===== src/rtl/timer_pkg.sv =====
// timer_pkg: state encoding and BCD digit limits shared by the mm:ss countdown timer.
package timer_pkg;
    typedef enum logic [1:0] {
        ST_IDLE   = 2'd0,
        ST_RUN    = 2'd1,
        ST_PAUSED = 2'd2,
        ST_DONE   = 2'd3
    } state_e;
    localparam logic [3:0] DIGIT_MAX_UNIT     = 4'd9;
    localparam logic [3:0] DIGIT_MAX_SEC_TENS = 4'd5;
endpackage


===== src/rtl/bcd_digit_down.sv =====
// bcd_digit_down: one BCD down-counter digit; wraps 0 -> MAX with a borrow to the next digit.
module bcd_digit_down
    import timer_pkg::*;
#(
    parameter logic [3:0] MAX = DIGIT_MAX_UNIT
) (
    input  logic       clk,
    input  logic       rst,
    input  logic       en,
    input  logic       load,
    input  logic [3:0] load_val,
    output logic [3:0] value,
    output logic       borrow_out
);
    logic [3:0] value_q;
    logic [3:0] value_d;
    always_comb begin
        value_d = load ? ((load_val > MAX) ? MAX : load_val)
                : en   ? ((value_q == 4'd0) ? MAX : value_q - 4'd1)
                : value_q;
    end
    always_ff @(posedge clk or posedge rst) begin
        if (rst) value_q <= 4'd0;
        else     value_q <= value_d;
    end
    assign value      = value_q;
    assign borrow_out = en && (value_q == 4'd0);
endmodule


===== src/rtl/mmss_countdown_timer.sv =====
// mmss_countdown_timer: mm:ss BCD countdown with a one-second prescaler and IDLE/RUN/PAUSED/DONE control.
module mmss_countdown_timer
    import timer_pkg::*;
#(
    parameter int TICK_DIV = 50000000,
    parameter int PRESC_W  = 26
) (
    input  logic       clk,
    input  logic       rst,
    input  logic       clear,
    input  logic       load,
    input  logic [3:0] load_minute_tens,
    input  logic [3:0] load_minute_unit,
    input  logic [3:0] load_second_tens,
    input  logic [3:0] load_second_unit,
    input  logic       start,
    input  logic       pause,
    output logic [3:0] second_unit,
    output logic [3:0] second_tens,
    output logic [3:0] minute_unit,
    output logic [3:0] minute_tens,
    output logic       running,
    output logic       done
);
    state_e               state_q, state_d;
    logic [PRESC_W-1:0]   presc_q, presc_d;
    logic                 running_q, done_q;
    logic                 last, tick, digit_ld, is_zero, is_one;
    logic                 b_su, b_st, b_mu, b_mt;
    logic [3:0]           ld_mt, ld_mu, ld_st, ld_su;

    assign last     = presc_q == PRESC_W'(TICK_DIV - 1);
    assign tick     = (state_q == ST_RUN) && last && !clear && !pause;
    assign digit_ld = clear || (load && state_q != ST_RUN);
    assign is_zero  = {minute_tens, minute_unit, second_tens, second_unit} == 16'h0000;
    assign is_one   = {minute_tens, minute_unit, second_tens, second_unit} == 16'h0001;
    assign ld_mt    = clear ? 4'd0 : load_minute_tens;
    assign ld_mu    = clear ? 4'd0 : load_minute_unit;
    assign ld_st    = clear ? 4'd0 : load_second_tens;
    assign ld_su    = clear ? 4'd0 : load_second_unit;

    bcd_digit_down #(.MAX(DIGIT_MAX_UNIT)) u_su (
        .clk(clk), .rst(rst), .en(tick), .load(digit_ld), .load_val(ld_su),
        .value(second_unit), .borrow_out(b_su)
    );
    bcd_digit_down #(.MAX(DIGIT_MAX_SEC_TENS)) u_st (
        .clk(clk), .rst(rst), .en(b_su), .load(digit_ld), .load_val(ld_st),
        .value(second_tens), .borrow_out(b_st)
    );
    bcd_digit_down #(.MAX(DIGIT_MAX_UNIT)) u_mu (
        .clk(clk), .rst(rst), .en(b_st), .load(digit_ld), .load_val(ld_mu),
        .value(minute_unit), .borrow_out(b_mu)
    );
    bcd_digit_down #(.MAX(DIGIT_MAX_UNIT)) u_mt (
        .clk(clk), .rst(rst), .en(b_mu), .load(digit_ld), .load_val(ld_mt),
        .value(minute_tens), .borrow_out(b_mt)
    );

    // Priority clear > load > pause > start; pause also masks start outside RUN.
    always_comb begin
        state_d = state_q;
        presc_d = presc_q;
        if (clear || (load && state_q != ST_RUN)) begin
            state_d = ST_IDLE;
            presc_d = '0;
        end else if (state_q == ST_RUN) begin
            state_d = pause ? ST_PAUSED : (tick && is_one) ? ST_DONE : ST_RUN;
            presc_d = pause ? presc_q : last ? '0 : presc_q + PRESC_W'(1);
        end else if (!pause && start && (state_q == ST_IDLE || state_q == ST_PAUSED)) begin
            state_d = is_zero ? ST_DONE : ST_RUN;
            presc_d = (state_q == ST_IDLE) ? '0 : presc_q;
        end
    end

    always_ff @(posedge clk or posedge rst) begin
        if (rst) begin
            state_q   <= ST_IDLE;
            presc_q   <= '0;
            running_q <= 1'b0;
            done_q    <= 1'b0;
        end else begin
            state_q   <= state_d;
            presc_q   <= presc_d;
            running_q <= state_d == ST_RUN;
            done_q    <= state_d == ST_DONE;
        end
    end

    assign running = running_q;
    assign done    = done_q;
    logic unused_borrow;
    assign unused_borrow = b_mt;
endmodule


===== config.mk =====
export PLATFORM = ihp-sg13g2
export DESIGN_NAME = mmss_countdown_timer
export DESIGN_NICKNAME = d
export VERILOG_FILES = /design/src/rtl/timer_pkg.sv /design/src/rtl/bcd_digit_down.sv /design/src/rtl/mmss_countdown_timer.sv
export SDC_FILE = /design/constraint.sdc
export NUM_CORES = 1
export LEC_CHECK = 0
export BUFFER_PORTS_ARGS = -buffer_cell sg13g2_buf_2
export CORE_MARGIN = 35
export CORE_UTILIZATION = 30
export DETAILED_ROUTE_END_ITERATION = 12
export GPL_TIMING_DRIVEN = 0
export PLACE_DENSITY = 0.44
export SYNTH_ARGS = -nofsm -noshare
export SYNTH_HDL_FRONTEND = slang
export SYNTH_SLANG_ARGS = --single-unit

===== constraint.sdc =====
create_clock -name clk -period 2.1 [get_ports clk]
set_input_delay 0.42 -clock clk [delete_from_list [all_inputs] [get_ports clk]]
set_output_delay 0.42 -clock clk [all_outputs]
set_load 0.1 [all_outputs]

==> results of run 1 <==
-- sequential cells by signal, summed over array words and instances (netlist names) --
signal / flops
u_st.value: 4
done: 1
u_su.value: 4
presc_q: 26
u_mt.value: 4
u_mu.value: 4
running: 1
state_q: 2
-- cells in the final DEF (no fill, tap or decap), types with 5 or more instances in the layout --
master and count:
xnor2_1 6, nor4_1 9, nand3_1 20, or4_1 5
nand3b_1 9, a21o_1 5, dfrbpq_1 46, nand2b_1 9
and4_1 11, or3_1 6, nand4_1 20, inv_1 22
a221oi_1 5, nor2_1 31, nor2b_1 8, and2_1 13
nor3_1 12, o21ai_1 28, buf_2 41, nand2_1 26
a21oi_1 19, buf_1 33, buf_4 11, nor4_2 6
or2_1 7
-- cell usage after synthesis, types with 5 or more instances --
cell      count  area [sq um]
nor2b_1       8          72.6
nand2_1      26           189
nor4_1        9          98.0
and4_1       11           160
nor2_1       31           225
inv_1        20           109
or2_1         7          63.5
nor3_1       12           109
dfrbpq_1     46          2250
nand3_1      20           181
nand3b_1      9           114
a21o_1        5          63.5
or4_1         5          72.6
and2_1       13           118
or3_1         6          76.2
a21oi_1      19           172
o21ai_1      28           254
nor4_2        6           131
xnor2_1       6          87.1
buf_1         8          58.1
nand2b_1      9          81.6
a221oi_1      5          72.6
nand4_1      20           218
-- kinds of logic (layout without fill, tap and decap cells) --
logic type | Yosys count | in the layout | share of synthesized area [%]
XOR/XNOR | 9 | 9 | 2.46
flip-flops | 46 | 46 | 42.4
buffers and inverters | 34 | 108 | 4.64
multiplexers | 3 | 3 | 1.02
AO/OA/AOI/OAI | 61 | 61 | 11.5
AND/OR/NAND/NOR | 200 | 200 | 38.0
-- worst min-delay path by stage --
stage | startpoint | end | slack [ns] | depth (start not counted)
finish | u_st.value[3]$_DFFE_PP0P_ | u_st.value[3]$_DFFE_PP0P_ | 0.31 | 1
global route | u_st.value[3]$_DFFE_PP0P_ | u_st.value[3]$_DFFE_PP0P_ | 0.33 | 1
CTS | u_st.value[3]$_DFFE_PP0P_ | u_st.value[3]$_DFFE_PP0P_ | 0.32 | 1
detailed placement | u_st.value[3]$_DFFE_PP0P_ | u_st.value[3]$_DFFE_PP0P_ | 0.30 | 1
global placement | presc_q[22]$_DFFE_PP0P_ | presc_q[22]$_DFFE_PP0P_ | 0.30 | 2
floorplan | presc_q[22]$_DFFE_PP0P_ | presc_q[22]$_DFFE_PP0P_ | 0.28 | 2
-- per-stage QoR --
stage / power [uW] / utilization (%) / setup slack (ns) / hold slack [ns]
6_report: 1840 / 35.0 / 0.196 / 0.311
5_1_grt: 1910 / 35.0 / 0.0319 / 0.334
4_1_cts: 1850 / 34.9 / 0.103 / 0.316
3_5_place_dp: 1490 / 34.1 / 0.0540 / 0.300
3_3_place_gp: 1480 / 33.1 / 0.136 / 0.301
2_1_floorplan: 1400 / - / 0.566 / 0.281
-- per-layer routing --
metal	routed length [microns]	part of all wire [%]	up-vias	track usage [%]
Metal1	-	-	1464	-
Metal2	6750	52	1257	9.69
Metal3	6190	48	26	7.51
Metal4	92	0.71	0	0
Metal5	0	0	-	0
-- cell type report --
type,count,area [sq um]
buffer,14,138
clock buffer,9,131
clock inverter,2,10.9
fill,1165,11100
inverter,20,109
multi-input combinational,273,2820
sequential,46,2250
timing repair buffer,63,526
-- power by group through the flow --
stage / logic (uW) / registers (uW) / clock network (uW)
floorplan: 101 / 1300 / 0
detailed placement: 246 / 1240 / 0
global placement: 234 / 1240 / 0
global route: 265 / 1220 / 419
CTS: 246 / 1220 / 385
finish: 244 / 1220 / 370
-- critical path: stages, from the launching register on --
cell      delay, ns
dfrbpq_1       0.24
nand3_1        0.26
nor2_2         0.12
buf_4          0.12
buf_1          0.16
and4_1         0.26
buf_8          0.11
buf_1          0.18
a221oi_1       0.12
nor4_1         0.19
-- timing repair --
action / CTS / global route
setup endpoints to repair: 0 / 7
setup buffers: 0 / 3
resized for setup: 0 / 0
endpoints found under the hold margin: 0 / 0
hold buffers: 0 / 0
==> impl.org, run 1 <==
** Critical path
- The worst register-to-register path begins at presc_q[0]$_DFFE_PP0P_.
- STA classifies the critical path startpoint as a flip-flop.
- The critical path in this run is classified as reg2reg.
- Tracing the worst setup path back leads to its startpoint at presc_q[0]$_DFFE_PP0P_.
- For the worst flop-to-flop path, the logic depth is 9.
- Largest fanout on the critical path :: 8
- For the worst setup path, the data arrival time is 1.99 ns.
- Data on the critical path is required at its endpoint by 2.18 ns.
- Critical path endpoint category :: flip-flop
- The endpoint identified for the worst register-to-register timing path is u_mu.value[0]$_DFFE_PP0P_.
- Worst R2R Setup Slack :: 0.20 ns
- Capture point of the critical path :: u_mu.value[0]$_DFFE_PP0P_

** Clock network
- The tree built by TritonCTS fans out to 46 sinks.
- H-tree level count :: 3
- Clock tree synthesis selected as its root buffer the cell buf_4.
- TritonCTS built the clock tree.
- Clock latency on the worst-skew pair, taken at its later pin, is 0.24 ns.
- Clock-pin slew was measured on the worst setup and hold paths at 0.05 ns.
- Clock buffer count from CTS :: 9
- No sink is reached through more buffers than the 2 on the longest clock path.

** Power
- Relative contribution of the clock network to total power :: 20.1%
- Switching Share :: 22.0%
- Sequential power share :: 66.6%
- Cell-internal power :: 1430 uW
- Power spread over the standard cell area amounts to 307 mW/mm^2.
- The analysis attributes to net switching a power of 404 uW.
- The worst-case IR drop observed on VDD is 3.18 mV.
- Leak Pwr :: 0.705 uW
- Part of the power in combinational logic :: 13.3%

** Route
- Drt total wl :: 13.0 mm
- Vias post-DR :: 2747
- The first TritonRoute pass finished after 4 iterations.
- Dividing the detail-routed wire length by the instance count gives 30.5 microns.
- Number of remaining DRC errors :: 0
- The count of nets left with antenna violations once routing finished came out at 0.
- Detailed router's first-iteration violation count :: 101
- Via-to-Cell Ratio :: 6.43

** Yosys
- Main flop type after synthesis :: dfrbpq_1
- Yosys warns :: 1
- The number of different library cells used by synthesis comes to 36.
- Synthesis produced a netlist with a net count of 375.
- The synthesized netlist occupies a cell area of 0.00532 sq mm.
- The share of the Yosys chip area taken by registers is 42.4%.
- Cell count after synthesis :: 353
- Number of synthesized register bits :: 46
- Dividing the synthesized area by the synthesized cell count gives 15.1 sq um.

** Placed design
- In this run, placement finished with an instance count of 413.
- Cell area after placement :: 0.00582 sq mm
- At the end of routability-driven placement, the weighted congestion stood at 0.507.
- DPL Wire Length :: 10.3 mm
- The count of buffers added on input and output ports is 37.

** Global routing
- Global-route usage over all layers :: 4.26%
- Via count of the first global-routing pass :: 2913
- Antenna violations before repair :: 0
- The first global-routing pass estimated 19.9 mm of wire.
- Remaining global-route overflow :: 0
- Entering global routing, the biggest net connects 9 pins.

** Final layout
- Syn-to-layout area delta :: 12.6%
- After the flow finishes, the layout carries non-filler instances totaling 427.
- Ant. Diodes :: 0
- Proportion of layout cells with a drive suffix above 1 :: 15.5%
- Final instance area :: 0.00598 sq mm
- At the end of the flow, the number of nets in the layout was 449.

** STA
- After layout, the worst path uses 90.7% of the clock period.
- Headroom to the max-slew limit came out at 81.3%.
- The final hold violation count was 0.
- After routing, the total negative slack on setup checks comes to 0 ns.
- Largest clock skew in the final design :: 0.00623 ns
- Highest clock rate :: 0.525 GHz
- The number of max-slew violations in the final report was 0.
- Setup repair after global routing left no endpoint under its margin.
- For the pin with the worst max-slew slack, the measured transition is 0.470 ns.
- Pins over their fanout limit :: 0
- Setup violations remaining at the end of the flow were counted as 0.
- After layout, the minimum clock period comes to 1.90 ns.

** Job
- Max-cap violations in this run came to 0.

** Floorplanning
- From bottom edge to top edge, the die measures 203 microns.
- DIE WIDTH :: 203 microns
- In this run the core area contains 34 standard-cell rows.
- Starting density of the core :: 31.1%
- The region available for standard cell placement spans 0.0171 sq mm.
- Area of the die :: 0.0413 sq mm
- During tapcell insertion the tool placed 0 well taps.
- I/O pin cnt :: 40

** Worst hold path
- Hold crit path type :: reg2reg

** Outcome
- Outcome :: finished clean
No activity file was read; power rests on OpenSTA's default activity.
==> inputs of run 2 (changes only) <==
CELL_PAD_IN_SITES_DETAIL_PLACEMENT = 0   (was unset)
CELL_PAD_IN_SITES_GLOBAL_PLACEMENT = 2   (was unset)
PLACE_DENSITY = 0.63   (was 0.44)
==> impl.org, run 2 (same netlist as run 1, synthesis figures left out) <==
** Worst hold path
- Hold crit path type :: reg2reg (unchanged)
- The startpoint of the tightest hold check path is u_st.value[3]$_DFFE_PP0P_ (unchanged).
- The endpoint with the worst hold slack was u_st.value[3]$_DFFE_PP0P_ (unchanged).
- The worst hold path stage count is 1 (unchanged).

** STA
- Worst hold slack :: 0.303 ns (was 0.311 ns)
- Min cycle time layout :: 1.89 ns (was 1.90 ns)
- Total negative slack for setup checks :: 0 ns (unchanged)
- Unrepaired setup endpoints after global routing: false (unchanged).
- The number of max-slew violations in the final report was 0 (unchanged).
- The final hold violation count was 0 (unchanged).
- The final setup skew is 0.0114 ns (was 0.00623 ns).
- The portion of the clock cycle consumed by the worst path in the final layout is 90.1% (was 90.7%).
- The relative max-transition margin was 83.9% (was 81.3%).
- The number of max-fanout violations in the final report came to 0 (unchanged).
- The maximum clock frequency was 0.529 GHz (was 0.525 GHz).
- The total setup violations reported at the end of the flow came to 0 (unchanged).
- Slew at the pin closest to its max-slew limit :: 0.404 ns (was 0.470 ns)

** Final layout
- Most used cells in the layout excluding fill and tap cells :: dfrbpq_1, buf_2, buf_1 (unchanged)
- Proportion of layout cells with a drive suffix above 1 :: 15.5% (about the same)
- The largest register by flop count is presc_q (unchanged).
- The multi-input combinational cell area is 0.00282 sq mm (unchanged).
- Most common cell after layout, fill and taps aside :: dfrbpq_1 (unchanged)
- Number of flip-flops in the largest register :: 26 (unchanged)
- Fill cell count :: 1152 (was 1165)
- The relative area change from synthesis to final layout is 12.5% (was 12.6%).
- The number of standard cells in the final layout excluding fillers was 426 (was 427).
- Final layout net count :: 448 (was 449)
- Sequential cell area :: 0.00225 sq mm (unchanged)
- The count of antenna diodes in the layout was 0 (unchanged).

** Route
- The final routed DRC violation total was 0 (unchanged).
- The via density per instance was 6.63 (was 6.43).
- Average wire per cell in the routed design :: 32.0 microns (was 30.5 microns)
- Routed length on Metal4 :: 42 microns (was 92 microns)
- The final antenna-violating net count was 0 (unchanged).
- Number of search-and-repair iterations in the first detailed-routing pass :: 4 (unchanged)
- Detailed router's first-iteration violation count :: 109 (was 101)
- Routed wire length on Metal3 :: 6.90 mm (was 6.19 mm)
- The post-route Metal2 wirelength was 6.68 mm (was 6.75 mm).
- Drt total wl :: 13.6 mm (was 13.0 mm)
- Vias post-DR :: 2824 (was 2747)

** Floorplanning
- The number of standard-cell rows in the floorplan is 34 (unchanged).
- The starting density of the core is 31.1% (unchanged).
- Die boundary height :: 203 microns (unchanged)
- The die area was 0.0413 sq mm (unchanged).
- The number of tap cells inserted is 0 (unchanged).
- I/O pin cnt :: 40 (unchanged)
- DIE WIDTH :: 203 microns (unchanged)
- The core footprint is 0.0171 sq mm (unchanged).

** Clock network
- Clock tree from TritonCTS :: done (unchanged)
- The cell at the root of the clock tree is buf_4 (unchanged).
- The number of buffers between clock root and the deepest sink came to 2 (unchanged).
- H-tree level count :: 3 (unchanged)
- Cts repair resizes :: 0 (unchanged)
- Clock buffer count from CTS :: 9 (unchanged)
- Hold-fix buffer count after cts :: 0 (unchanged)
- The clock transition at the register clock pins on the worst setup and hold paths after CTS was 0.06 ns (was 0.05 ns).
- The clock sink count is 46 (unchanged).
- Clock latency on the worst-skew pair :: 0.24 ns (about the same)
- Post-CTS setup buffer count :: 0 (unchanged)

** Placed design
- Number of placed instances with taps included :: 413 (unchanged)
- The number of buffers inserted by port buffering was 37 (unchanged).
- Routability cong. :: 0.508 (was 0.507)
- DPL Wire Length :: 10.8 mm (was 10.3 mm)

** Critical path
- FF-to-FF path depth :: 9 (unchanged)
- Critical path endpoint category :: flip-flop (unchanged)
- Critical Setup Path Class :: reg2reg (unchanged)
- The launch point of the worst path was presc_q[0]$_DFFE_PP0P_ (unchanged).
- Reg-to-reg startpoint :: presc_q[0]$_DFFE_PP0P_ (unchanged)
- The startpoint class of the critical path is a flip-flop (unchanged).
- End of the worst register-to-register path :: u_mu.value[0]$_DFFE_PP0P_ (unchanged)
- Largest fanout on the critical path :: 8 (unchanged)
- The slack of the worst reg-to-reg path came to 0.21 ns (was 0.20 ns).
- Data arrival time of the critical path :: 1.99 ns (about the same)
- The data required time at the worst endpoint came to 2.19 ns (was 2.18 ns).

** Global routing
- Via count of the first global-routing pass :: 3030 (was 2913)
- The number of antenna violations at the first check in global routing is 0 (unchanged).
- Remaining global-route overflow :: 0 (unchanged)
- The pin count of the biggest net entering global routing is 9 (unchanged).
- Global-route usage over all layers :: 4.42% (was 4.26%)
- The global-route wire length before repair came to 20.8 mm (was 19.9 mm).

** Power
- Peak supply drop :: 1.23 mV (was 3.18 mV)
- Leak Pwr :: 0.709 uW (was 0.705 uW)
- Total power divided by cell area :: 309 mW/mm^2 (was 307 mW/mm^2)

** Outcome
- Outcome: finished clean (unchanged).

** Job
- Max-cap violations :: 0 (unchanged)
[run 2: cell types whose count changed in the layout (fill, tap and decap cells not counted)]
cell / previous run / this run
buf_1: 33 / 32
buf_4: 11 / 12
buf_2: 41 / 40
[run 2: cell type report]
type | instances | share of cell area, %
buffer | 14 | 2.31
clock buffer | 9 | 2.18
clock inverter | 2 | 0.182
inverter | 20 | 1.82
multi-input combinational | 273 | 47.1
sequential | 46 | 37.7
timing repair buffer | 62 | 8.77
[run 2: worst max path at each step]
stage	endpoint	slack, ns	depth (start not counted)
after detailed placement	presc_q[7]$_DFFE_PP0P_	0.08	10
final	u_mu.value[0]$_DFFE_PP0P_	0.21	9
after floorplan	u_mt.value[3]$_DFFE_PP0P_	0.57	5
after CTS	u_su.value[3]$_DFFE_PP0P_	0.14	9
after global routing	u_mu.value[0]$_DFFE_PP0P_	0.007	9
after global placement	u_su.value[1]$_DFFE_PP0P_	0.14	2
[run 2: per-stage QoR]
step | total power [uW] | util [%] | setup slack, ns | area [sq um]
6_report | 1850 | 35.0 | 0.209 | 5980
2_1_floorplan | 1400 | - | 0.566 | 5320
5_1_grt | 1920 | 35.0 | 0.00725 | 5980
4_1_cts | 1860 | 34.9 | 0.136 | 5960
3_5_place_dp | 1490 | 34.1 | 0.0793 | 5820
3_3_place_gp | 1480 | 33.1 | 0.135 | 5650
[run 2: critical path, cell delays in order (launching register included)]
cell,delay (ns)
dfrbpq_1,0.25
nand3_1,0.24
nor2_2,0.12
buf_4,0.12
buf_1,0.17
and4_1,0.28
buf_8,0.12
buf_1,0.18
a221oi_1,0.12
nor4_1,0.15
[run 2: routing by layer]
layer	vias to the layer above	global-route usage, %	share of wire, %
Metal2	1352	9.53	49
Metal4	0	0	0.31
Metal5	-	0	0
Metal1	1456	-	-
Metal3	16	8.21	51
[run 2: power breakdown]
group / switching (uW) / internal (uW) / total [uW]
sequential: 18.9 / 1200 / 1220
combinational: 180 / 67.6 / 248
clock: 215 / 161 / 376
total: 414 / 1430 / 1850
==> inputs of run 3 (changes only) <==
RECOVER_POWER = 50   (was unset)
==> impl.org, run 3 (same netlist as run 1, synthesis figures left out) <==
** Clock network
- H-tree level count :: 3 (unchanged)
- The cell at the root of the clock tree was buf_4 (unchanged).
- Clock tree from TritonCTS :: done (unchanged)
- Total clock sinks :: 46 (unchanged)
- Clock-pin slew of the registers on the worst-case setup and hold paths :: 0.06 ns (about the same)
- Clock latency on the worst-skew pair :: 0.24 ns (about the same)
- The cts-stage hold buffer count came to 0 (unchanged).
- The number of buffers created by CTS is 9 (unchanged).
- The number of buffers between clock root and the deepest sink was 2 (unchanged).

** Route
- Vias post-DR :: 2822 (was 2824)
- Number of search-and-repair iterations in the first detailed-routing pass :: 4 (unchanged)
- The final antenna-violating net count was 0 (unchanged).
- Routed wire length on Metal3 :: 6.89 mm (was 6.90 mm)
- Detailed router's first-iteration violation count :: 136 (was 109)
- The final routed DRC violation total is 0 (unchanged).
- The total wire length is 13.6 mm (about the same).
- The via density per instance came to 6.62 (was 6.63).
- Average wire per cell in the routed design :: 31.9 microns (was 32.0 microns)
- The routed wire length on Metal4 was 49 microns (was 42 microns).
- Detailed-routing wirelength on Metal2 :: 6.66 mm (was 6.68 mm)

** Final layout
- The relative area change from synthesis to final layout is 12.3% (was 12.5%).
- The number of inserted filler cells in the final layout is 1152 (unchanged).
- Final layout net count :: 448 (unchanged)
- Most used cells in the layout excluding fill and tap cells :: dfrbpq_1, buf_1, buf_2 (was dfrbpq_1, buf_2, buf_1)
- The number of standard cells in the final layout excluding fillers is 426 (unchanged).
- Largest register by flop count :: presc_q (unchanged)
- The area used by sequential logic in the layout came to 0.00225 sq mm (unchanged).
- Number of flip-flops in the largest register :: 26 (unchanged)
- The most common library cell in the layout ignoring fill and taps was dfrbpq_1 (unchanged).
- The utilization after layout was 34.9% (was 35.0%).
- Area used by multi-input combinational logic :: 0.00282 sq mm (unchanged)
- The count of antenna diodes in the layout was 0 (unchanged).
- The share of post-route cells with drive strength above 1 was 13.6% (was 15.5%).

** STA
- Final worst setup slack :: 0.206 ns (was 0.209 ns)
- Endpoints failing setup :: 0 (unchanged)
- Worst-case headroom to the max-slew limit :: 82.6% (was 83.9%)
- Hold Vio Cnt, Final :: 0 (unchanged)
- Unrepaired setup endpoints after global routing :: false (unchanged)
- Total negative slack for setup checks :: 0 ns (unchanged)
- The clock period minus final worst setup slack was 1.89 ns (about the same).
- The number of max-fanout violations in the final report was 0 (unchanged).
- Post-route clock period utilization :: 90.2% (was 90.1%)
- Highest clock rate :: 0.528 GHz (was 0.529 GHz)
- The transition time at the pin with the least slew margin is 0.436 ns (was 0.404 ns).
- The final setup skew came to 0.0112 ns (was 0.0114 ns).
- Pins over their slew limit :: 0 (unchanged)

** Global routing
- Antenna violations before repair :: 0 (unchanged)
- The global-route wire length before repair came to 20.8 mm (unchanged).
- Largest net degree at the start of global routing :: 9 (unchanged)
- The overall overflow remaining after global route was 0 (unchanged).
- The overall routing resource usage is 4.42% (unchanged).
- The via count of the first global-routing pass was 3030 (unchanged).

** Critical path
- Worst path cell trace: nand2b_1, buf_2, buf_1, a21o_1, buf_1, buf_1, nand2_1, a21oi_2, buf_1, nor2_1 (was nand3_1, nor2_2, buf_4, buf_1, and4_1, buf_8, buf_1, a221oi_1, nor4_1).
- The data required time at the worst endpoint was 2.21 ns (was 2.19 ns).
- The maximum fanout along the worst path came to 8 (unchanged).
- Data arrival time of the critical path :: 2.01 ns (was 1.99 ns)
- Critical Setup Path Class :: reg2reg (unchanged)
- The sum of buffers and inverters on the critical path came to 5 (was 4).
- The cell at the slowest stage of the critical path was nand2_1 (was and4_1).
- Worst Setup Start Kind :: flip-flop (unchanged)
- Largest stage delay on the critical path :: 0.25 ns (was 0.28 ns)
- The gate family responsible for the most delay along the worst path is buffers and inverters (was simple AND/OR/NAND/NOR gates).
- The type of destination of the critical path is a flip-flop (unchanged).
- Critical Path Most Common Cell :: buf_1 (unchanged)

** Floorplanning
- DIE WIDTH :: 203 microns (unchanged)
- The die area was 0.0413 sq mm (unchanged).
- The top-level port count came to 40 (unchanged).
- The floorplan die height is 203 microns (unchanged).
- N_taps :: 0 (unchanged)
- Placement Rows :: 34 (unchanged)
- The core footprint was 0.0171 sq mm (unchanged).
- Starting density of the core :: 31.1% (unchanged)

** Power
- Cell-internal power :: 1430 uW (about the same)
- The switching share of total power was 22.4% (about the same).
- The clock share of power is 20.4% (about the same).
- Part of the power in combinational logic :: 13.3% (was 13.4%)
- The power density relative to cell area is 309 mW/mm^2 (about the same).
- The worst vdd rail ir drop came to 1.57 mV (was 1.23 mV).
- The sequential power share was 66.3% (was 66.2%).
- Net switching power :: 413 uW (was 414 uW)
- The leakage power figure came to 0.709 uW (about the same).
- Overall power :: 1840 uW (was 1850 uW)

** Job
- Max-cap violations :: 0 (unchanged)

** Placed design
- The half-perimeter wire length after placement was 10.8 mm (unchanged).
- Pre-CTS WS :: 0.0793 ns (unchanged)
- The number of buffers inserted by port buffering was 37 (unchanged).
- The final weighted congestion in routability-driven placement came to 0.508 (unchanged).
- The total placed cells including tap cells came to 413 (unchanged).

** Worst hold path
- Hold crit path type :: reg2reg (unchanged)

** Outcome
- Outcome :: finished clean (unchanged)
-- run 3: cell types whose count changed in the layout (fill, tap and decap cells not counted) --
| cell | delta |
|---|---|
| buf_2 | -8 |
| buf_1 | +8 |
-- run 3: cell type report --
cell class              instances  share of cell area, %
clock buffers                   9                   2.19
plain buffers                  14                   2.31
repair buffers                 62                   8.54
clock inverters                 2                  0.182
multi-input cells             273                   47.2
flip-flops and latches         46                   37.8
inverters                      20                   1.82
-- run 3: metrics by stage --
stage,area (sq um),hold WS [ns]
after global routing,5970,0.315
final,5970,0.302
after floorplan,5320,0.281
after detailed placement,5820,0.294
after CTS,5960,0.310
after global placement,5650,0.291
-- run 3: final timing paths --
path / from / end / slack (ns) / cells past startpoint
max: state_q[1]$_DFF_PP0_ / presc_q[7]$_DFFE_PP0P_ / 0.21 / 10
min: u_st.value[3]$_DFFE_PP0P_ / u_st.value[3]$_DFFE_PP0P_ / 0.30 / 1
max reg2reg: state_q[1]$_DFF_PP0_ / presc_q[7]$_DFFE_PP0P_ / 0.21 / 10
min reg2reg: u_st.value[3]$_DFFE_PP0P_ / u_st.value[3]$_DFFE_PP0P_ / 0.30 / 1
max in group asynchronous: rst / presc_q[10]$_DFFE_PP0P_ / 1.17 / 4
min in group asynchronous: rst / u_mu.value[2]$_DFFE_PP0P_ / 0.58 / 3
-- run 3: per-layer routing --
| metal | up-vias | part of all wire [%] | track usage [%] |
|---|---|---|---|
| Metal3 | 23 | 51 | 8.21 |
| Metal2 | 1341 | 49 | 9.53 |
| Metal1 | 1456 | - | - |
| Metal4 | 2 | 0.36 | 0 |
| Metal5 | - | 0.051 | 0 |
-- run 3: repair_timing --
action	4_1_cts	5_1_grt
gates resized for setup	0	0
setup endpoints to repair	0	5
setup buffers	0	2
-- run 3: power by group through the flow --
stage	sequential [uW]	clock (uW)	combinational (uW)
after floorplan	1300	0	101
after global placement	1240	0	238
after detailed placement	1240	0	249
after CTS	1220	393	250
after global routing	1220	429	267
final	1220	376	246
